==> src/rtl/proto_field_lookup_if.sv <==
// Lookup request/response bundle for proto_field_lookup.
// slave: the lookup engine; master: the requester.
interface proto_field_lookup_if #(
  parameter int unsigned ID_W   = 8,
  parameter int unsigned META_W = 22,
  parameter int unsigned MSG_W  = 2
);
  logic              req_valid;
  logic              req_ready;
  logic [ID_W-1:0]   req_field_id;
  logic              rsp_valid;
  logic              rsp_ready;
  logic              rsp_hit;
  logic [MSG_W-1:0]  rsp_msg_idx;
  logic [META_W-1:0] rsp_meta;

  modport master (
    output req_valid, req_field_id, rsp_ready,
    input  req_ready, rsp_valid, rsp_hit, rsp_msg_idx, rsp_meta
  );

  modport slave (
    input  req_valid, req_field_id, rsp_ready,
    output req_ready, rsp_valid, rsp_hit, rsp_msg_idx, rsp_meta
  );
endinterface

==> src/rtl/proto_field_lookup.sv <==
// Protobuf-style field metadata lookup keyed by the current message nesting path.
// A path stack tracks nesting; a request snapshots the path, scans the dependency
// table for the matching message, then scans that message's field slots.
// Optional: define PROTO_LOOKUP_MISS_CNT_EN to add the saturating miss_cnt output.
module proto_field_lookup #(
  parameter int unsigned DEPTH      = 3,
  parameter int unsigned NUM_MSGS   = 3,
  parameter int unsigned MAX_FIELDS = 4,
  parameter int unsigned ID_W       = 8,
  parameter int unsigned META_W     = 22,
  localparam int unsigned MSG_W     = (NUM_MSGS > 1) ? $clog2(NUM_MSGS) : 1,
  localparam int unsigned SLOT_W    = (MAX_FIELDS > 1) ? $clog2(MAX_FIELDS) : 1,
  localparam int unsigned DEP_W     = $clog2(DEPTH + 1),
  localparam int unsigned PATH_W    = DEPTH * ID_W
) (
  input  logic              clk,
  input  logic              rst_n,
  input  logic              cfg_dep_we,
  input  logic              cfg_fld_we,
  input  logic [MSG_W-1:0]  cfg_msg_idx,
  input  logic [SLOT_W-1:0] cfg_fld_slot,
  input  logic [PATH_W-1:0] cfg_dep_data,
  input  logic [META_W-1:0] cfg_fld_data,
  input  logic              nest_push,
  input  logic              nest_pop,
  input  logic [ID_W-1:0]   nest_id,
  output logic [DEP_W-1:0]  nest_depth,
  proto_field_lookup_if.slave bus,
  output logic              err_overflow,
  output logic              err_underflow
`ifdef PROTO_LOOKUP_MISS_CNT_EN
  ,
  output logic [15:0]       miss_cnt
`endif
);

  typedef enum logic [1:0] {IDLE, MSG_SCAN, FLD_SCAN, RESP} state_t;

  state_t                        state, state_d;
  logic [DEPTH-1:0][ID_W-1:0]    stack;
  logic [PATH_W-1:0]             dep_tbl [NUM_MSGS];
  logic [META_W-1:0]             fld_tbl [NUM_MSGS][MAX_FIELDS];
  logic [PATH_W-1:0]             snap;
  logic [ID_W-1:0]               lat_id;
  logic [MSG_W-1:0]              scan_msg, scan_msg_d;
  logic [SLOT_W-1:0]             scan_slot, scan_slot_d;
  logic                          req_ready_q, req_ready_d;
  logic                          rsp_valid_q, rsp_valid_d;
  logic                          rsp_hit_q, rsp_hit_d;
  logic [MSG_W-1:0]              rsp_idx_q, rsp_idx_d;
  logic [META_W-1:0]             rsp_meta_q, rsp_meta_d;
  logic                          accept;
  logic [META_W-1:0]             slot_data;
  logic [DEP_W-1:0]              top;

  assign bus.req_ready   = req_ready_q;
  assign bus.rsp_valid   = rsp_valid_q;
  assign bus.rsp_hit     = rsp_hit_q;
  assign bus.rsp_msg_idx = rsp_idx_q;
  assign bus.rsp_meta    = rsp_meta_q;
  assign slot_data       = fld_tbl[scan_msg][scan_slot];
  assign top             = nest_depth - DEP_W'(1);

  // Path stack: push/pop/replace with overflow and underflow pulses.
  always_ff @(posedge clk or negedge rst_n) begin
    if (!rst_n) begin
      stack         <= '0;
      nest_depth    <= '0;
      err_overflow  <= 1'b0;
      err_underflow <= 1'b0;
    end else begin
      err_overflow  <= 1'b0;
      err_underflow <= 1'b0;
      if (nest_push && nest_pop && nest_depth != '0) begin
        stack[top] <= nest_id;
      end else if (nest_push) begin
        if (nest_depth == DEP_W'(DEPTH)) begin
          err_overflow <= 1'b1;
        end else begin
          stack[nest_depth] <= nest_id;
          nest_depth        <= nest_depth + DEP_W'(1);
        end
      end else if (nest_pop) begin
        if (nest_depth == '0) begin
          err_underflow <= 1'b1;
        end else begin
          stack[top] <= '0;
          nest_depth <= top;
        end
      end
    end
  end

  // Configuration tables: single-cycle writes, out-of-range indices ignored.
  always_ff @(posedge clk or negedge rst_n) begin
    if (!rst_n) begin
      for (int m = 0; m < int'(NUM_MSGS); m++) begin
        dep_tbl[m] <= '0;
        for (int s = 0; s < int'(MAX_FIELDS); s++) fld_tbl[m][s] <= '0;
      end
    end else begin
      if (cfg_dep_we && 32'(cfg_msg_idx) < NUM_MSGS)
        dep_tbl[cfg_msg_idx] <= cfg_dep_data;
      if (cfg_fld_we && 32'(cfg_msg_idx) < NUM_MSGS && 32'(cfg_fld_slot) < MAX_FIELDS)
        fld_tbl[cfg_msg_idx][cfg_fld_slot] <= cfg_fld_data;
    end
  end

  // Request capture: freeze field id and the full path at accept.
  always_ff @(posedge clk or negedge rst_n) begin
    if (!rst_n) begin
      lat_id <= '0;
      snap   <= '0;
    end else if (accept) begin
      lat_id <= bus.req_field_id;
      snap   <= stack;
    end
  end

  // FSM state and registered outputs.
  always_ff @(posedge clk or negedge rst_n) begin
    if (!rst_n) begin
      state       <= IDLE;
      scan_msg    <= '0;
      scan_slot   <= '0;
      req_ready_q <= 1'b0;
      rsp_valid_q <= 1'b0;
      rsp_hit_q   <= 1'b0;
      rsp_idx_q   <= '0;
      rsp_meta_q  <= '0;
    end else begin
      state       <= state_d;
      scan_msg    <= scan_msg_d;
      scan_slot   <= scan_slot_d;
      req_ready_q <= req_ready_d;
      rsp_valid_q <= rsp_valid_d;
      rsp_hit_q   <= rsp_hit_d;
      rsp_idx_q   <= rsp_idx_d;
      rsp_meta_q  <= rsp_meta_d;
    end
  end

  // Next state: one message entry or one field slot examined per cycle.
  always_comb begin
    state_d     = state;
    scan_msg_d  = scan_msg;
    scan_slot_d = scan_slot;
    req_ready_d = 1'b0;
    rsp_valid_d = rsp_valid_q;
    rsp_hit_d   = rsp_hit_q;
    rsp_idx_d   = rsp_idx_q;
    rsp_meta_d  = rsp_meta_q;
    accept      = 1'b0;
    case (state)
      IDLE: begin
        req_ready_d = 1'b1;
        if (bus.req_valid && req_ready_q) begin
          accept      = 1'b1;
          req_ready_d = 1'b0;
          scan_msg_d  = '0;
          state_d     = MSG_SCAN;
        end
      end
      MSG_SCAN: begin
        if (dep_tbl[scan_msg] == snap) begin
          scan_slot_d = '0;
          state_d     = FLD_SCAN;
        end else if (scan_msg == MSG_W'(NUM_MSGS - 1)) begin
          rsp_valid_d = 1'b1;
          rsp_hit_d   = 1'b0;
          rsp_idx_d   = '0;
          rsp_meta_d  = '0;
          state_d     = RESP;
        end else begin
          scan_msg_d = scan_msg + MSG_W'(1);
        end
      end
      FLD_SCAN: begin
        if (slot_data[ID_W-1:0] == lat_id && lat_id != '0) begin
          rsp_valid_d = 1'b1;
          rsp_hit_d   = 1'b1;
          rsp_idx_d   = scan_msg;
          rsp_meta_d  = slot_data;
          state_d     = RESP;
        end else if (scan_slot == SLOT_W'(MAX_FIELDS - 1)) begin
          rsp_valid_d = 1'b1;
          rsp_hit_d   = 1'b0;
          rsp_idx_d   = scan_msg;
          rsp_meta_d  = '0;
          state_d     = RESP;
        end else begin
          scan_slot_d = scan_slot + SLOT_W'(1);
        end
      end
      RESP: begin
        if (bus.rsp_ready) begin
          rsp_valid_d = 1'b0;
          rsp_hit_d   = 1'b0;
          rsp_idx_d   = '0;
          rsp_meta_d  = '0;
          state_d     = IDLE;
        end
      end
      default: state_d = IDLE;
    endcase
  end

`ifdef PROTO_LOOKUP_MISS_CNT_EN
  // Saturating count of completed miss responses.
  always_ff @(posedge clk or negedge rst_n) begin
    if (!rst_n) begin
      miss_cnt <= 16'h0000;
    end else if (rsp_valid_q && bus.rsp_ready && !rsp_hit_q && miss_cnt != 16'hFFFF) begin
      miss_cnt <= miss_cnt + 16'd1;
    end
  end
`endif

endmodule

==> src/flat_wrapper.sv <==
// flat-port wrapper written by rule: the top's interface ports become plain ports
module proto_field_lookup_flat 
#(
  parameter int unsigned DEPTH      = 3,
  parameter int unsigned NUM_MSGS   = 3,
  parameter int unsigned MAX_FIELDS = 4,
  parameter int unsigned ID_W       = 8,
  parameter int unsigned META_W     = 22,
  localparam int unsigned MSG_W     = (NUM_MSGS > 1) ? $clog2(NUM_MSGS) : 1,
  localparam int unsigned SLOT_W    = (MAX_FIELDS > 1) ? $clog2(MAX_FIELDS) : 1,
  localparam int unsigned DEP_W     = $clog2(DEPTH + 1),
  localparam int unsigned PATH_W    = DEPTH * ID_W
)
  (clk, rst_n, cfg_dep_we, cfg_fld_we, cfg_msg_idx, cfg_fld_slot, cfg_dep_data, cfg_fld_data, nest_push, nest_pop, nest_id, nest_depth, err_overflow, err_underflow, bus_req_valid, bus_req_field_id, bus_rsp_ready, bus_req_ready, bus_rsp_valid, bus_rsp_hit, bus_rsp_msg_idx, bus_rsp_meta);
  proto_field_lookup_if #(.ID_W(ID_W), .META_W(META_W), .MSG_W(2)) bus_i ();
  input  logic clk;
  input  logic rst_n;
  input  logic cfg_dep_we;
  input  logic cfg_fld_we;
  input  logic [MSG_W-1:0] cfg_msg_idx;
  input  logic [SLOT_W-1:0] cfg_fld_slot;
  input  logic [PATH_W-1:0] cfg_dep_data;
  input  logic [META_W-1:0] cfg_fld_data;
  input  logic nest_push;
  input  logic nest_pop;
  input  logic [ID_W-1:0] nest_id;
  output logic [DEP_W-1:0] nest_depth;
  output logic err_overflow;
  output logic err_underflow;
  input wire logic [$bits(bus_i.req_valid)-1:0] bus_req_valid;
  input wire logic [$bits(bus_i.req_field_id)-1:0] bus_req_field_id;
  input wire logic [$bits(bus_i.rsp_ready)-1:0] bus_rsp_ready;
  output wire logic [$bits(bus_i.req_ready)-1:0] bus_req_ready;
  output wire logic [$bits(bus_i.rsp_valid)-1:0] bus_rsp_valid;
  output wire logic [$bits(bus_i.rsp_hit)-1:0] bus_rsp_hit;
  output wire logic [$bits(bus_i.rsp_msg_idx)-1:0] bus_rsp_msg_idx;
  output wire logic [$bits(bus_i.rsp_meta)-1:0] bus_rsp_meta;
  assign bus_i.req_valid = bus_req_valid;
  assign bus_i.req_field_id = bus_req_field_id;
  assign bus_i.rsp_ready = bus_rsp_ready;
  assign bus_req_ready = bus_i.req_ready;
  assign bus_rsp_valid = bus_i.rsp_valid;
  assign bus_rsp_hit = bus_i.rsp_hit;
  assign bus_rsp_msg_idx = bus_i.rsp_msg_idx;
  assign bus_rsp_meta = bus_i.rsp_meta;
  proto_field_lookup #(.DEPTH(DEPTH), .NUM_MSGS(NUM_MSGS), .MAX_FIELDS(MAX_FIELDS), .ID_W(ID_W), .META_W(META_W)) u_core (.clk(clk), .rst_n(rst_n), .cfg_dep_we(cfg_dep_we), .cfg_fld_we(cfg_fld_we), .cfg_msg_idx(cfg_msg_idx), .cfg_fld_slot(cfg_fld_slot), .cfg_dep_data(cfg_dep_data), .cfg_fld_data(cfg_fld_data), .nest_push(nest_push), .nest_pop(nest_pop), .nest_id(nest_id), .nest_depth(nest_depth), .bus(bus_i), .err_overflow(err_overflow), .err_underflow(err_underflow));
endmodule
==> config.mk <==
export PLATFORM = asap7
export DESIGN_NAME = proto_field_lookup_flat
export DESIGN_NICKNAME = d
export VERILOG_FILES = /design/src/rtl/proto_field_lookup_if.sv /design/src/rtl/proto_field_lookup.sv /design/src/flat_wrapper.sv
export SDC_FILE = /design/constraint.sdc
export NUM_CORES = 1
export LEC_CHECK = 0
export ABC_AREA = 1
export BUFFER_PORTS_ARGS = -buffer_cell BUFx2_ASAP7_75t_R
export CAP_MARGIN = 5
export CORE_MARGIN = 1
export CORE_UTILIZATION = 62
export CORNER = TC
export CTS_BUF_LIST = BUFx16f_ASAP7_75t_R
export CTS_CLUSTER_DIAMETER = 15
export CTS_CLUSTER_SIZE = 30
export DETAILED_ROUTE_END_ITERATION = 16
export PLACE_DENSITY = 0.78
export SYNTH_ARGS = -nofsm -noshare
export SYNTH_HDL_FRONTEND = slang
export SYNTH_SLANG_ARGS = --single-unit
==> constraint.sdc <==
# times in ps, capacitances in fF
create_clock -name clk -period 480 [get_ports clk]
set_clock_uncertainty 20 [all_clocks]
set_input_delay 24 -clock clk [delete_from_list [all_inputs] [get_ports clk]]
set_output_delay 24 -clock clk [all_outputs]
set_load 2 [all_outputs]
# Word-level counts from Yosys, hierarchy flattened
# Index checks and enable logic that the tools add are counted.
word_totals:
  ff_bits: 429
  latchBits: 0
  mem_bits_rw: 0
  mem_bits_ro: 0
  in_bits: 74
  output_inout_bits: 31
  elab_cells: 180
  n_memories: 0
classes:
  add_sub_neg: 4
  n_mul: 0
  n_div: 0
  order_cmp: 11
  n_eq_ne: 22
  shift: 0
  n_mux: 80
  bitwise_logic: 7
  reduce_logical: 25
op_table:
  columns: ["op", "count"]
  rows:
  - ["$bwmux 264", 1]
  - ["$mux 88", 3]
  - ["$mux 24", 8]
  - ["$bmux 88 s2", 1]
  - ["$demux 88 s2", 1]
  - ["$mux 22", 8]
  - ["$bwmux 72", 1]
  - ["$pmux 22 s3", 1]
  - ["$bmux 24 s2", 1]
  - ["$bwmux 24", 2]
  - ["$demux 24 s2", 1]
  - ["$bmux 22 s2", 1]
  - ["$demux 22 s2", 1]
  - ["$mux 2", 20]
  - ["$demux 8 s2", 2]
  - ["$and 24x24->24", 1]
  - ["$eq 24x24->1", 1]
  - ["$not 24->24", 1]
  - ["$mux 1", 20]
  - ["$mux 8", 2]
  - ["$reduce_and 4->1", 4]
  - ["$ne 2x2->1 const B", 7]
  - ["$ge 3x3->1 const B", 4]
  - ["$not 2->3", 4]
  - ["24 further kinds", 53]

# Longest topological paths before layout
# Gate-level depths: netlist of run 1.
depth:
  depth_word: 11
  mapped_depth: 18

# Least setup slack after synthesis of run 1
# Ideal clock, no wire load.
synth_path:
  path_type: "flip-flop to flip-flop"
  startpoint: "register u_core.scan_msg[1]"
  endpoint: "register u_core.rsp_meta_q[0], in the netlist u_core.bus.rsp_meta[0]"
  setup_time_ps: 26.9
  t_arrival_ps: 383.5
  slack_ps: 49.5
  stages_incl_launch_ff: 18
  n_path_buf: 4
  synth_period_minus_slack_ps: 430.5
  path_cell_list: "DFFASRHQNx1 BUFx4f NOR2x2 BUFx6f BUFx12f OAI21x1 OAI21x1 NOR2x1 INVx2 NAND2x1 AOI21x1 NOR3x1 INVx2 OAI21x1 NAND2x2 NOR2x2 BUFx6f OAI21x1"
synth_between:
  elab_chain_len: 11
  elab_cells_between_ends: 20
  cone_classes: "6 x eq/ne; 11 x mux; 1 x bitwise; 2 x reduce/logical"
synth_rtl:
  columns: ["element", "line_no", "rtl"]
  rows:
  - ["start: declaration", "proto_field_lookup.sv:45", "logic [MSG_W-1:0] scan_msg, scan_msg_d;"]
  - ["start signal: assignment", "proto_field_lookup.sv:133", "scan_msg <= scan_msg_d;"]
  - ["$not 2->3 (not written as such)", "proto_field_lookup.sv:61, proto_field_lookup.sv:165", null]
  - ["$bmux 88 s2", "proto_field_lookup.sv:61", "assign slot_data = fld_tbl[scan_msg][scan_slot];"]
  - ["$mux 88 (not written as such) (2 in a row)", "proto_field_lookup.sv:61", null]
  - ["$bmux 22 s2", "proto_field_lookup.sv:61", null]
  - ["$mux 22 (not written as such) (2 in a row)", "proto_field_lookup.sv:61", null]
  - ["$eq 8x8->1", "proto_field_lookup.sv:179", "if (slot_data[ID_W-1:0] == lat_id && lat_id != '0) begin"]
  - ["$logic_and 1x1->1", "proto_field_lookup.sv:179", null]
  - ["$ne 3x1->1 (no line) or $mux 22 (tied branches)", null, null]
  - ["$reduce_and 5->1 (no line) or $pmux 22 s3 (tied branches)", null, null]
  - ["end signal: assignment", "proto_field_lookup.sv:139", "rsp_meta_q <= rsp_meta_d;"]
  - ["end: declaration", "proto_field_lookup.sv:51", "logic [META_W-1:0] rsp_meta_q, rsp_meta_d;"]
# Several ways; a longest one is shown, not always the timed one. The select of a mux whose other input is x is not followed.
# A chain may end at the register's enable or synchronous reset.

# Worst setup path in the final report of run 1
layout_path:
  startpoint: "register u_core.scan_msg[0]"
  endpoint: "register u_core.scan_slot[0]"
layout_between:
  elab_chain_len: 11
  elab_cells_between_ends: 16
  cone_classes: "4 x eq/ne; 9 x mux; 1 x bitwise; 2 x reduce/logical"
layout_rtl:
  columns: ["element", "line_no", "rtl"]
  rows:
  - ["$not 2->3 (not written as such) *", "proto_field_lookup.sv:61, proto_field_lookup.sv:165", null]
  - ["$bmux 88 s2", "proto_field_lookup.sv:61", null]
  - ["$mux 88 (not written as such) (2 in a row)", "proto_field_lookup.sv:61", null]
  - ["$bmux 22 s2", "proto_field_lookup.sv:61", null]
  - ["$mux 22 (not written as such) (2 in a row)", "proto_field_lookup.sv:61", null]
  - ["$eq 8x8->1", "proto_field_lookup.sv:179", null]
  - ["$logic_and 1x1->1", "proto_field_lookup.sv:179", null]
  - ["$ne 2x2->1 (no line)", null, null]
  - ["$reduce_and 4->1 (no line) *", null, null]
  - ["end signal: assignment", "proto_field_lookup.sv:134", "scan_slot <= scan_slot_d;"]
  - ["end: declaration", "proto_field_lookup.sv:46", "logic [SLOT_W-1:0] scan_slot, scan_slot_d;"]
# Mark *: on every way between the ends. The rest lies on a longest branch, timed or not. The select of a mux whose other input is x is not followed.

==> results list, run 1 <==
- Counting the buffers created by CTS gives 18.
- The min-delay analysis places its worst path in the category in -> async.
- Worst reg-to-reg path cell count: 16
* Total wirelength of the detailed-routed design: roughly 7400 um
* Count of cell types in the netlist: 35
- Headroom to the max-slew limit: 0.1665
* Number of filler cells placed in the layout: 2,638
- For this run, asynchronously set or reset flops after synthesis account for 1.000.
- The later pin in the worst-skew pair is clocked with a latency of 79 ps.
- The signal on the critical path passes through BUFx6f -> BUFx12f -> AND2x2 -> NOR2x1 -> OAI21x1 -> NOR2x1 -> INVx1 -> NAND2x1 -> OAI21x1 -> NOR2x1 -> NAND3x1 -> OAI21x1 -> NAND2x2 -> BUFx3 -> NAND2x1 -> AND2x2.
- Max IR drop VDD: 0.005258 V
- Initial cell density of the core: 0.6291
* Standby leakage power: ~240 nW
* Average footprint of a synthesized cell: ~0.14 um2
* Leading post-synthesis cells by instance count: 464 x NOR2x1, 429 x DFFASRHQNx1, 411 x AO21x1
- STA classifies the critical path endpoint as a flip-flop.
* Worst EP required: approximately 500 ps
- Power comes to between 4 and 5 mW.
- Vertical die dimension: roughly 25 um
- Power density relative to cell area: 10,800 nW/um2
* Placed inst area: approximately 360 um2
* Root buffer cell: BUFx16f
- Top Ports: between 100 and 150
- Placement Setup Slack: approximately 0.17 ps
- Startpoint class of the critical path: flip-flop
* CP max-delay cell: DFFASRHQNx1
* Total track usage: 0.1376
* Non-filler cells, final: 3,269
- For the pin with the worst max-slew slack, the measured transition is 266.7 ps.
- Counting tap cells, the placed design contains a total of around 3,000 instances.
* Routed wire length on M3: approximately 3900 um
* TritonCTS clock tree: done
* Timing startpoint of the critical path: u_core.scan_msg[0]$_DFFE_PN0P_
- Across all setup checks in the final design, the least slack found is -9.818 ps.
- In this run the worst path has a maximum fanout of between 70 and 80.
* Register area share after synthesis: 0.4851
- Maximum number of pins on one net before global-route repair: ~110
- Destination of the worst register-to-register timing path: u_core.scan_slot[0]$_DFFE_PN0P_
* Slack of the worst reg-to-reg path: -10 ps
- Top cells by area, synth: DFFASRHQNx1 49%, NOR2x1 12%, AO21x1 11%
* Wire length of the first global-routing pass: ~12,000 um
* Most repeated cell in the gate-level netlist after synthesis: NOR2x1
- Number of register bits inferred by synthesis: between 400 and 500
- Clock Pin Slew Worst Setup and Hold Paths: 24 ps
- Based on the critical path, the design can be clocked at up to a little over 2000 MHz.
* Total area of multi-input combinational cells: ~150 um2
- Dividing the final minimum period by the clock period gives 1.020.
* Run status: complete, but fails checks
- The share of synthesized area in the top cell type comes to 0.4851.
- Arrival time worst endpoint: about 520 ps
- The mapped netlist covers 335.2 um2.
* Number of synthesis warnings: 1
* Overall die area: ~640 um2
- Routability-driven placement finished with a final weighted congestion of roughly 0.57.
- Measured on the finished design, the core utilization comes to 0.7277.
* Total number of vias: between 20,000 and 25,000
- Max capacitance violation total: 0
- The die is roughly 25 um wide.
- After detailed routing, the wire length on M2 is 2363 um.
- Vias in the first global route: 21,898
- Gate count of the mapped netlist: ~2,400
* Drt wl/cell: around 2.3 um
- Layout overhead on the synthesized area: 15.67%
* Sum of net half-perimeters after detailed placement: about 4400 um
- Total congestion overflow: 0
* Violated checks: hold timing, setup timing
- Worst setup endpoint: u_core.scan_slot[0]$_DFFE_PN0P_
- 1st-pass router iterations: 4
* Fraction of final layout cells with drive strength greater than 1: 0.1994
- After routing the design area is roughly 390 um2.
- The largest single stage delay on the critical path is between 60 and 70 ps.
- The startpoint identified for the worst register-to-register timing path is u_core.scan_msg[0]$_DFFE_PN0P_.
- In this run the core area contains 85 standard-cell rows.
- Counting I/O delays and the setup requirement, the final critical path takes 489.8 ps.
- After detailed routing, the number of remaining DRC violations is 0.
- On the final layout, the worst hold slack is -0.1490 ps.
- Number of hold violations in the final report: 1
- Total M4 wirelength after detailed routing: about 1000 um
- Port buffering added about 100 buffers.
* RSZ-0062 raised after global routing: true
- The count of nets left with antenna violations once routing finished came out at 0.
- The most used flip-flop cell after synthesis is DFFASRHQNx1.
* Ant diodes: 0
- The clock net in this run drives a total of 429 sinks.
- In the final layout, flip-flops and latches occupy roughly 160 um2.
- CTS built an H-tree with a depth of 1.
- Dividing the detail-routed via count by the number of cells gives about 7.3.
* Area leader, netlist: DFFASRHQNx1
* CORE AREA: 532.9 um2
- First DRT Iteration DRCs: 549
- The worst setup path is of the reg -> reg kind.
* Number of max-slew violations in the final report: 0
- Final setup violation count: 24
- Maximum root-to-sink buffer count: 3
- Post-layout net count: between 3,000 and 4,000
## cells by family (layout without fill, tap and decap cells)
logic type,Yosys count,count (layout),share of synthesized area
other cells,1,429,0.0001305
compound gates,713,713,0.2142
flops,429,429,0.4851
xor+xnor,28,28,0.01344
simple gates,797,797,0.2125
buf+inv,415,703,0.07459
## state kept, by name, summed over array words and instances (netlist names), 2 cells and up
name,count
u_core.fld_tbl,264
u_core.dep_tbl,72
u_core.snap,24
u_core.stack,24
u_core.bus.rsp_meta,22
u_core.lat_id,8
u_core.bus.rsp_msg_idx,2
u_core.nest_depth,2
u_core.scan_msg,2
u_core.scan_slot,2
u_core.state,2
## worst max-delay path, delay by kind of cell (launching register included)
family,cells,cell delay (ps)
flops,1,62
simple gates,9,199
compound gates,3,52
buf+inv,4,93
## what timing repair did
item,in CTS,in global routing
endpoints found under the setup margin,1,25
pin swaps,0,4
setup buffers,2,1
endpoints found under the hold margin,441,0
hold buffers,289,0
gates cloned,0,3
gates resized for setup,0,26
## cell type report
class | count | area share
flip-flops and latches | 429 | 0.4194
multi-input cells | 1538 | 0.3826
repair buffers | 448 | 0.09294
tie cells | 429 | 0.04839
inverters | 234 | 0.02677
clock buffers | 18 | 0.01489
well taps | 170 | 0.01278
clock inverters | 3 | 0.002218
## how the worst min path moves through the flow
stage / depth (start not counted) / start / end
2_1_floorplan: 0 / rst_n / u_core.bus.req_ready$_DFF_PN0_
3_3_place_gp: 1 / rst_n / u_core.fld_tbl[36]$_DFFE_PN0P_
3_5_place_dp: 1 / rst_n / u_core.fld_tbl[36]$_DFFE_PN0P_
4_1_cts: 5 / bus_req_field_id[7] / u_core.lat_id[7]$_DFFE_PN0P_
5_1_grt: 5 / cfg_dep_data[14] / u_core.dep_tbl[14]$_DFFE_PN0P_
6_report: 5 / rst_n / u_core.fld_tbl[1]$_DFFE_PN0P_
## layout by cell type, fill, tap and decap left out, types with 2 or more instances in the layout
master,count
OR3x1,14
BUFx2,392
AO22x1,18
AO221x1,18
OA211x2,4
OAI21x1,119
BUFx3,30
NOR3x1,5
XOR2x2,21
BUFx6f,12
AO21x1,411
XNOR2x2,6
BUFx12f,4
NAND2x2,14
AND2x2,66
INVx4,2
OA21x2,29
AOI21x1,48
TIEHIx1,429
BUFx10,7
OAI22x1,8
NAND3x1,13
DFFASRHQNx1,429
NOR2x2,3
NAND2x1,183
BUFx16f,19
NOR2x1,463
CKINVDCx11,2
OR4x1,2
AO32x1,57
INVx1,228
INVx2,4
AND3x1,33
## where the power goes
part	leakage, nW	internal [mW]	switching (mW)	total (mW)
clock network	9.91	0.269	0.343	0.612
registers	73.7	1.26	0.224	1.48
logic	158	0.961	1.13	2.09
## per-layer routing
layer	GRT usage	share of wire
M2	0.3275	0.32
M3	0.3036	0.52
M4	0.02226	0.14
M5	0.01735	0.018
M6	0	0
M7	0	0
## through the flow
stage,hold WS [ps],setup TNS [ps]
final,-0.1490,-147.1
after floorplan,-17.16,0
after global placement,19.51,0
after global routing,1.269,-289.4
after CTS,0.1152,0
after detailed placement,19.26,0
No activity file was read; power rests on OpenSTA's default activity.
==> inputs of run 2 (changes only) <==
CELL_PAD_IN_SITES_DETAIL_PLACEMENT = 0   (was default)
CELL_PAD_IN_SITES_GLOBAL_PLACEMENT = 1   (was default)
CORE_UTILIZATION = 51   (was 62)
clock period = 560 ps   (was 480 ps; I/O delays follow)
==> results list, run 2 (same netlist as run 1, synthesis figures left out) <==
- The detailed-route via count was 23,488 (was 23,856).
* Maximum achievable frequency: 1893 MHz (was 2042 MHz)
- Standby leakage power: 233.2 nW (was 241.4 nW)
- The arrival time at the worst endpoint came to 559 ps (was 525 ps).
- RSZ-0062 raised after global routing: false (was true)
* Fraction of final layout cells with drive strength greater than 1: 0.1846 (was 0.1994)
* Worst r2r src: u_core.scan_msg[0]$_DFFE_PN0P_ (unchanged)
- Die W: 27.64 um (was 25.25 um)
- Drt wl/cell: 2.257 um (was 2.269 um)
- The count of endpoints failing setup in the final report is 0 (was 24).
- Top Ports: 105 (unchanged)
* CP max FO: 76 (was 75)
- The CTS buffer count came to 18 (unchanged).
- The number of non-filler instances in the completed layout came to 3,296 (was 3,269).
- 1st-pass router iterations: 5 (was 4)
- The number of violations of the max-capacitance limit came to 0 (unchanged).
* Post-layout net count: 3,133 (was 3,172)
- Overall die area: 763.9 um2 (was 637.7 um2)
* Placement Setup Slack: 41.28 ps (was 0.1716 ps)
- Class of the most critical setup path: reg -> reg (unchanged)
- Setup slack after layout: 31.83 ps (was -9.818 ps)
- The capture instance of the worst register-to-register path is u_core.bus.rsp_meta[15]$_DFFE_PN0P_ (was u_core.scan_slot[0]$_DFFE_PN0P_).
* Registers with the most flip-flops: u_core.fld_tbl: 264 flops, u_core.dep_tbl: 72 flops (unchanged)
* Capture endpoint of the worst hold path: u_core.dep_tbl[68]$_DFFE_PN0P_
- Headroom to the max-slew limit: 0.2164 (was 0.1665)
- Flip-flop count of the largest register, all copies and words added: 264 (unchanged)
* Run status: completed (was complete, but fails checks)
* Largest register by flop count: u_core.fld_tbl (unchanged)
* Number of hold violations in the final report: 0 (was 1)
* First DRT Iteration DRCs: 693 (was 549)
- The number of port buffers came to 104 (unchanged).
- Root buffer cell: BUFx16f (unchanged)
* Antenna Nets Post-Route: 0 (unchanged)
* Hold_sp: cfg_dep_data[20]
* Slack of the worst reg-to-reg path: 32 ps (was -10 ps)
* Total congestion overflow: 0 (unchanged)
- The number of gates given a new drive strength after cts was 0 (unchanged).
- The total routing usage reported by global routing came to 0.1163 (was 0.1376).
- The insertion delay to the later sink of the worst-skew pair is 79 ps (about the same).
* Layout overhead on the synthesized area: 14.58% (was 15.67%)
- The length in cells of the worst reg-to-reg path was 13 (was 16).
- Max IR drop VDD: 0.004926 V (was 0.005258 V)
* Period utilization: 0.9432 (was 1.020)
* Number of cells in the design after placement: 3,012 (was 2,953)
- The vias per cell came to 7.126 (was 7.298).
- Weighted congestion reported at the end of routability-driven placement: 0.5830 (was 0.5726)
* CORE AREA: 649.6 um2 (was 532.9 um2)
- Number of H-tree levels: 1 (unchanged)
* Vias in the first global route: 21,322 (was 21,898)
* Sum of net half-perimeters after detailed placement: 4587 um (was 4378 um)
* Drc violations: 0 (unchanged)
- Number of buffers inserted by post-CTS setup repair: 0 (was 2)
- The measured slew at the worst slew-check pin was 250.7 ps (was 266.7 ps).
- Initial cell density of the core: 0.5160 (was 0.6291)
* Commonest cells after routing, fill and taps aside: 464 x NOR2x1, 429 x DFFASRHQNx1, 429 x TIEHIx1 (was 463 x NOR2x1, 429 x DFFASRHQNx1, 429 x TIEHIx1)
- Num Clock Sinks: 429 (unchanged)
- The final-report max-slew violation count is 0 (unchanged).
* Commonest non-fill, non-tap cell in the layout: NOR2x1 (unchanged)
- The number of buffers between clock root and the deepest sink came to 3 (unchanged).
- Cells on Worst Hold Path: 5
* Power density relative to cell area: 9207 nW/um2 (was 10,800 nW/um2)
- The final period demand of the worst path came to 528.2 ps (was 489.8 ps).
- Standard-cell row count: 94 (was 85)
- Wire length of the first global-routing pass: 11,580 um (was 11,520 um)
- The routed wire length came to 7438 um (was 7416 um).
* Startpoint class of the critical path: flip-flop (unchanged)
- The height of the die is 27.64 um (was 25.25 um).
* Type of the tightest min-delay check: in -> reg (was in -> async)
- TritonCTS clock tree: done (unchanged)
- Clock Pin Slew Worst Setup and Hold Paths: 26 ps (was 24 ps)
- Setup tns final: 0 ps (was -147.1 ps)
- The required time of the critical path came to 591 ps (was 515 ps).
* Ant diodes: 0 (unchanged)
- The largest net degree at the start of global routing is 96 (was 113).
- Endpoint kind of the worst setup timing path: flip-flop (unchanged)
-- run 2: cell count changes in the layout (fill, tap and decap cells not counted), sizes merged --
cell     delta
BUF        -39
CKINVDC     -1
INV         +1
-- run 2: critical path, cell delays in order (launching register included) --
cell         delay (ps)
DFFASRHQNx1          87
BUFx10               58
AO21x1               42
OAI21x1              14
XNOR2x2              36
NOR2x1               13
NAND2x1              11
NOR2x1               18
NAND2x1              14
NOR3x1               27
INVx1                22
NAND2x2              28
NOR2x2               56
OAI21x1              25
-- run 2: stage by stage --
step	instance area (um2)	power (mW)	hold WS, ps	util
2_1_floorplan	354.0	2.763	-13.16	-
4_1_cts	384.1	3.538	0.07335	0.5912
5_1_grt	384.1	3.667	0.2568	0.5913
3_5_place_dp	358.5	2.957	19.47	0.5519
3_3_place_gp	358.5	2.944	20.70	0.5519
6_report	384.1	3.536	2.975	0.5913
-- run 2: worst max path at each step --
stage / start / end
3_5_place_dp: u_core.scan_msg[0]$_DFFE_PN0P_ / u_core.bus.rsp_meta[15]$_DFFE_PN0P_
3_3_place_gp: u_core.scan_msg[0]$_DFFE_PN0P_ / u_core.bus.rsp_meta[16]$_DFFE_PN0P_
2_1_floorplan: u_core.scan_msg[1]$_DFFE_PN0P_ / u_core.bus.rsp_meta[0]$_DFFE_PN0P_
4_1_cts: u_core.scan_msg[0]$_DFFE_PN0P_ / u_core.bus.rsp_meta[15]$_DFFE_PN0P_
5_1_grt: u_core.scan_msg[0]$_DFFE_PN0P_ / u_core.bus.rsp_meta[15]$_DFFE_PN0P_
6_report: u_core.scan_msg[0]$_DFFE_PN0P_ / u_core.bus.rsp_meta[15]$_DFFE_PN0P_
-- run 2: where the power goes --
part	total [mW]	switching, mW	internal [mW]
Sequential	1.27	0.189	1.08
Clock	0.527	0.297	0.230
Combinational	1.74	0.950	0.790
-- run 2: layer usage --
layer	wire [um]	GRT usage	up-vias
M5	125	0.01396	0
M4	801	0.02237	110
M3	3675	0.2386	1460
M1	-	-	8618
M7	0	0	-
M2	2836	0.2946	13300
M6	0	0	0
-- run 2: timing repair --
action,in CTS,in global routing
setup endpoints to repair,0,0
hold endpoints to repair,423,4
hold buffers,262,1
-- run 2: area by class of cell --
cell class | instances | area (um2)
Tap cell | 236 | 6.882
Fill cell | 3516 | 265.5
Multi-Input combinational cell | 1538 | 147.6
Timing Repair Buffer | 409 | 31.46
Inverter | 234 | 10.38
Clock buffer | 18 | 5.774
Tie cell | 429 | 18.76
Clock inverter | 3 | 0.6707
Sequential cell | 429 | 162.6
==> inputs of run 3 (changes only) <==
ABC_AREA = default   (was 1)
==> results list, run 3 <==
- Run status: complete, but fails checks (was completed).
- The checks that failed: hold timing, slew limit.
* Vias in the first global route: 20,383 (was 21,322)
- Type of the tightest min-delay check: in -> reg (unchanged)
- Count of cell types in the netlist: 49 (was 35)
- The area growth from synthesis to layout came to 14.10% (was 14.58%).
* Total track usage: 0.1169 (was 0.1163)
- Cells along the critical path: BUFx10 -> BUFx6f -> OA211x2 -> OR3x1 -> AND3x1 -> AO21x1 -> AO22x2 (was BUFx10 -> AO21x1 -> OAI21x1 -> XNOR2x2 -> NOR2x1 -> NAND2x1 -> NOR2x1 -> NAND2x1 -> NOR3x1 -> INVx1 -> NAND2x2 -> NOR2x2 -> OAI21x1).
- The arrival time at the worst endpoint was 596 ps (was 559 ps).
* Total wirelength of the detailed-routed design: 7267 um (was 7438 um)
* Standard-cell row count: 93 (was 94)
- Maximum root-to-sink buffer count: 3 (unchanged)
- The post-CTS repair timing setup buffer count is 0 (unchanged).
* Setup tns final: 0 ps (unchanged)
- The post-route fraction of the period consumed by the critical path was 0.9810 (was 0.9432).
- Final critical path time including I/O delays and setup: 549.4 ps (was 528.2 ps)
- The number of antenna diodes came to 0 (unchanged).
* Top cells by area, synth: DFFASRHQNx1 50%, AO21x1 9.7%, NOR2x1 8.2% (was DFFASRHQNx1 49%, NOR2x1 12%, AO21x1 11%)
* Via-to-Cell Ratio: 7.400 (was 7.126)
* Die W: 27.29 um (was 27.64 um)
- Internal portion of total power: 2.048 mW (was 2.100 mW)
- The clock tree from TritonCTS is done (unchanged).
- Total power of the final layout: 3.133 mW (was 3.536 mW)
* Register area share after synthesis: 0.4986 (was 0.4851)
- Commonest cells after routing, fill and taps aside: 429 x DFFASRHQNx1, 429 x TIEHIx1, 362 x AO21x1 (was 464 x NOR2x1, 429 x DFFASRHQNx1, 429 x TIEHIx1)
* Registers with the most flip-flops: u_core.fld_tbl: 264 flops, u_core.dep_tbl: 72 flops (unchanged)
* Maximum number of pins on one net before global-route repair: 140 (was 96)
- The buffer type at the clock tree root was BUFx16f (unchanged).
* Comb pwr share: 0.412 (was 0.492)
- Most repeated cell in the gate-level netlist after synthesis: DFFASRHQNx1 (was NOR2x1)
- Hold buffer count at CTS: 235 (was 262)
- The largest register by flop count is u_core.fld_tbl (unchanged).
- Fraction of synthesized cell area taken by the top area cell type: 0.4986 (was 0.4851)
* CP max FO: 97 (was 76)
- Slew @ Worst Pin: 348.6 ps (was 250.7 ps)
- Clock buffer count from CTS: 18 (unchanged)
- CP max-delay cell: OA211x2 (was DFFASRHQNx1)
- Synthesized area: 326.1 um2 (was 335.2 um2)
- Primary flip-flop cell chosen by synthesis mapping: DFFASRHQNx1 (unchanged)
* Drt wl/cell: 2.359 um (was 2.257 um)
* Clock latency reported for the late side of the worst-skew pair: 79 ps (about the same)
* 1st-pass router iterations: 5 (unchanged)
* Average footprint of a synthesized cell: 0.1473 um2 (was 0.1407 um2)
* Sequential Power Share: 0.417 (was 0.359)
- Worst EP required: 606 ps (was 591 ps)
- Headroom to the max-slew limit: -0.08945 (was 0.2164)
- Num Clock Sinks: 429 (unchanged)
* CORE AREA: 633.2 um2 (was 649.6 um2)
* Worst Path Buf+Inv: 2 (unchanged)
* Number of synthesis warnings: 1 (unchanged)
- Sum of net half-perimeters after detailed placement: 4326 um (was 4587 um)
* Vertical die dimension: 27.29 um (was 27.64 um)
- Post-layout net count: 2,922 (was 3,133)
- Top Ports: 105 (unchanged)
- Input/output buffers: 104 (unchanged)
- The area of the die came to 744.6 um2 (was 763.9 um2).
- The wire length of the first global-routing pass came to 11,230 um (was 11,580 um).
- Flip-flop count of the largest register, all copies and words added: 264 (unchanged)
- The kind of capture point of the worst setup path is a flip-flop (unchanged).
- Gate count of the mapped netlist: 2,214 (was 2,383)
- Fraction of final layout cells with drive strength greater than 1: 0.2605 (was 0.1846)
- The async set-or-reset flop fraction in the synthesized netlist came to 1.000 (unchanged).
- The clock transition time at the flip-flop clock pins of the worst setup and hold paths is 27 ps (was 26 ps).
- The number of violations of the max-capacitance limit is 0 (unchanged).
- Power density relative to cell area: 8420 nW/um2 (was 9207 nW/um2)
- The switching part of the total came to 0.3463 (was 0.4061).
- The library cell with the largest summed area after synthesis is DFFASRHQNx1 (unchanged).
* Clock group share of total power: 0.171 (was 0.149)
- The power dissipated by switching net loads came to 1.085 mW (was 1.436 mW).
* Total congestion overflow: 0 (unchanged)
* Drc violations: 0 (unchanged)
- The initial standard-cell utilization of the core is 0.5150 (was 0.5160).
- RSZ-0062 raised after global routing: false (unchanged).
- The count of endpoints failing setup in the final report is 0 (unchanged).
* CP peak stage delay: 85 ps (was 87 ps)
- Maximum achievable frequency: 1820 MHz (was 1893 MHz)
- First DRT Iteration DRCs: 688 (was 693)
- Startpoint class of the critical path: flip-flop (unchanged)
- Number of register bits inferred by synthesis: 429 (unchanged)
* Number of H-tree levels: 1 (unchanged)
- The family with the most delay on the worst path is compound AO/OA/AOI/OAI gates (was simple AND/OR/NAND/NOR gates).
* Weighted congestion reported at the end of routability-driven placement: 0.5665 (was 0.5830)
- Leading post-synthesis cells by instance count: 429 x DFFASRHQNx1, 362 x AO21x1, 304 x NOR2x1 (was 464 x NOR2x1, 429 x DFFASRHQNx1, 411 x AO21x1).
- The number of filler cells placed in the layout is 3,367 (was 3,516).
- The remaining antenna violation count after routing was 0 (unchanged).
- Standby leakage power: 233.0 nW (was 233.2 nW)
- Total number of vias: 22,800 (was 23,488)
- Number of hold violations in the final report: 4 (was 0)
- The worst-case hold slack is -1.217 ps (was 2.975 ps).
* Max IR drop VDD: 0.003905 V (was 0.004926 V)
- Class of the most critical setup path: reg -> reg (unchanged)
- The final-report max-slew violation count is 75 (was 0).
-- run 3: cell count changes in the layout (fill, tap and decap cells not counted), sizes merged, moves of 35 or more --
cell,change
BUF,-35
NOR2,-162
OA211,+94
OR3,+48
AO21,-49
INV,-46
AOI21,-44
OAI21,-79
AO32,-52
OA21,+62
-- run 3: metrics by stage --
stage,cells,util,setup slack [ps],cell area [um2]
floorplan,2642,-,133.3,344.9
global placement,2824,0.5493,34.82,347.9
detailed placement,2824,0.5493,31.14,347.9
CTS,3079,0.5869,22.83,371.6
global route,3081,0.5877,8.812,372.1
finish,3081,0.5877,10.64,372.1
-- run 3: layer usage --
metal,part of all wire,vias up,wire length [um],GRT usage
M3,0.49,1449,3569,0.2380
M7,0,-,0,0
M1,-,8233,-,-
M2,0.39,13017,2867,0.3079
M4,0.097,101,705,0.01505
M6,0,0,0,0
M5,0.017,0,125,0.01358
-- run 3: final timing paths --
| path | startpoint | to | slack [ps] | cells past startpoint |
|---|---|---|---|---|
| worst max-delay path | u_core.scan_slot[0]$_DFFE_PN0P_ | u_core.bus.rsp_meta[21]$_DFFE_PN0P_ | 11 | 7 |
| worst min-delay path | cfg_fld_data[6] | u_core.fld_tbl[226]$_DFFE_PN0P_ | -1 | 4 |
| worst max register to register | u_core.scan_slot[0]$_DFFE_PN0P_ | u_core.bus.rsp_meta[21]$_DFFE_PN0P_ | 11 | 7 |
| worst min register to register | u_core.stack[4]$_DFFE_PN0P_ | u_core.snap[4]$_DFFE_PN0P_ | 44 | 2 |
| max in group asynchronous | rst_n | u_core.fld_tbl[161]$_DFFE_PN0P_ | 386 | 5 |
| min in group asynchronous | rst_n | u_core.fld_tbl[234]$_DFFE_PN0P_ | 7 | 5 |
-- run 3: kinds of logic (layout without fill, tap and decap cells) --
family          after synthesis  count (layout)  synth area share
other cells                   1             429         0.0001341
simple gates                686             686            0.1886
xor+xnor                     20              20          0.009835
buf+inv                     377             583           0.07291
flops                       429             429            0.4986
compound gates              701             701            0.2299
-- run 3: layout make-up --
| type | instances | area [um2] | area share |
|---|---|---|---|
| timing repair buffer | 373 | 29.34 | 0.07883 |
| clock inverter | 1 | 0.4374 | 0.001175 |
| sequential | 429 | 162.6 | 0.4370 |
| tap | 233 | 6.794 | 0.01826 |
| multi-input combinational | 1407 | 139.7 | 0.3754 |
| tie | 429 | 18.76 | 0.05043 |
| inverter | 190 | 8.384 | 0.02253 |
| clock buffer | 19 | 6.094 | 0.01638 |
-- run 3: tightest hold or removal path, cell delays in order --
cell and delay (ps):
BUFx2 15, BUFx2 17, BUFx2 28, AO21x1 26
-- run 3: power by group through the flow --
stage	Sequential [mW]	Combinational (mW)	Clock, mW
5_1_grt	1.32	1.35	0.561
4_1_cts	1.31	1.28	0.539
3_5_place_dp	1.33	1.23	0
6_report	1.31	1.29	0.534
3_3_place_gp	1.32	1.22	0
2_1_floorplan	1.28	1.14	0
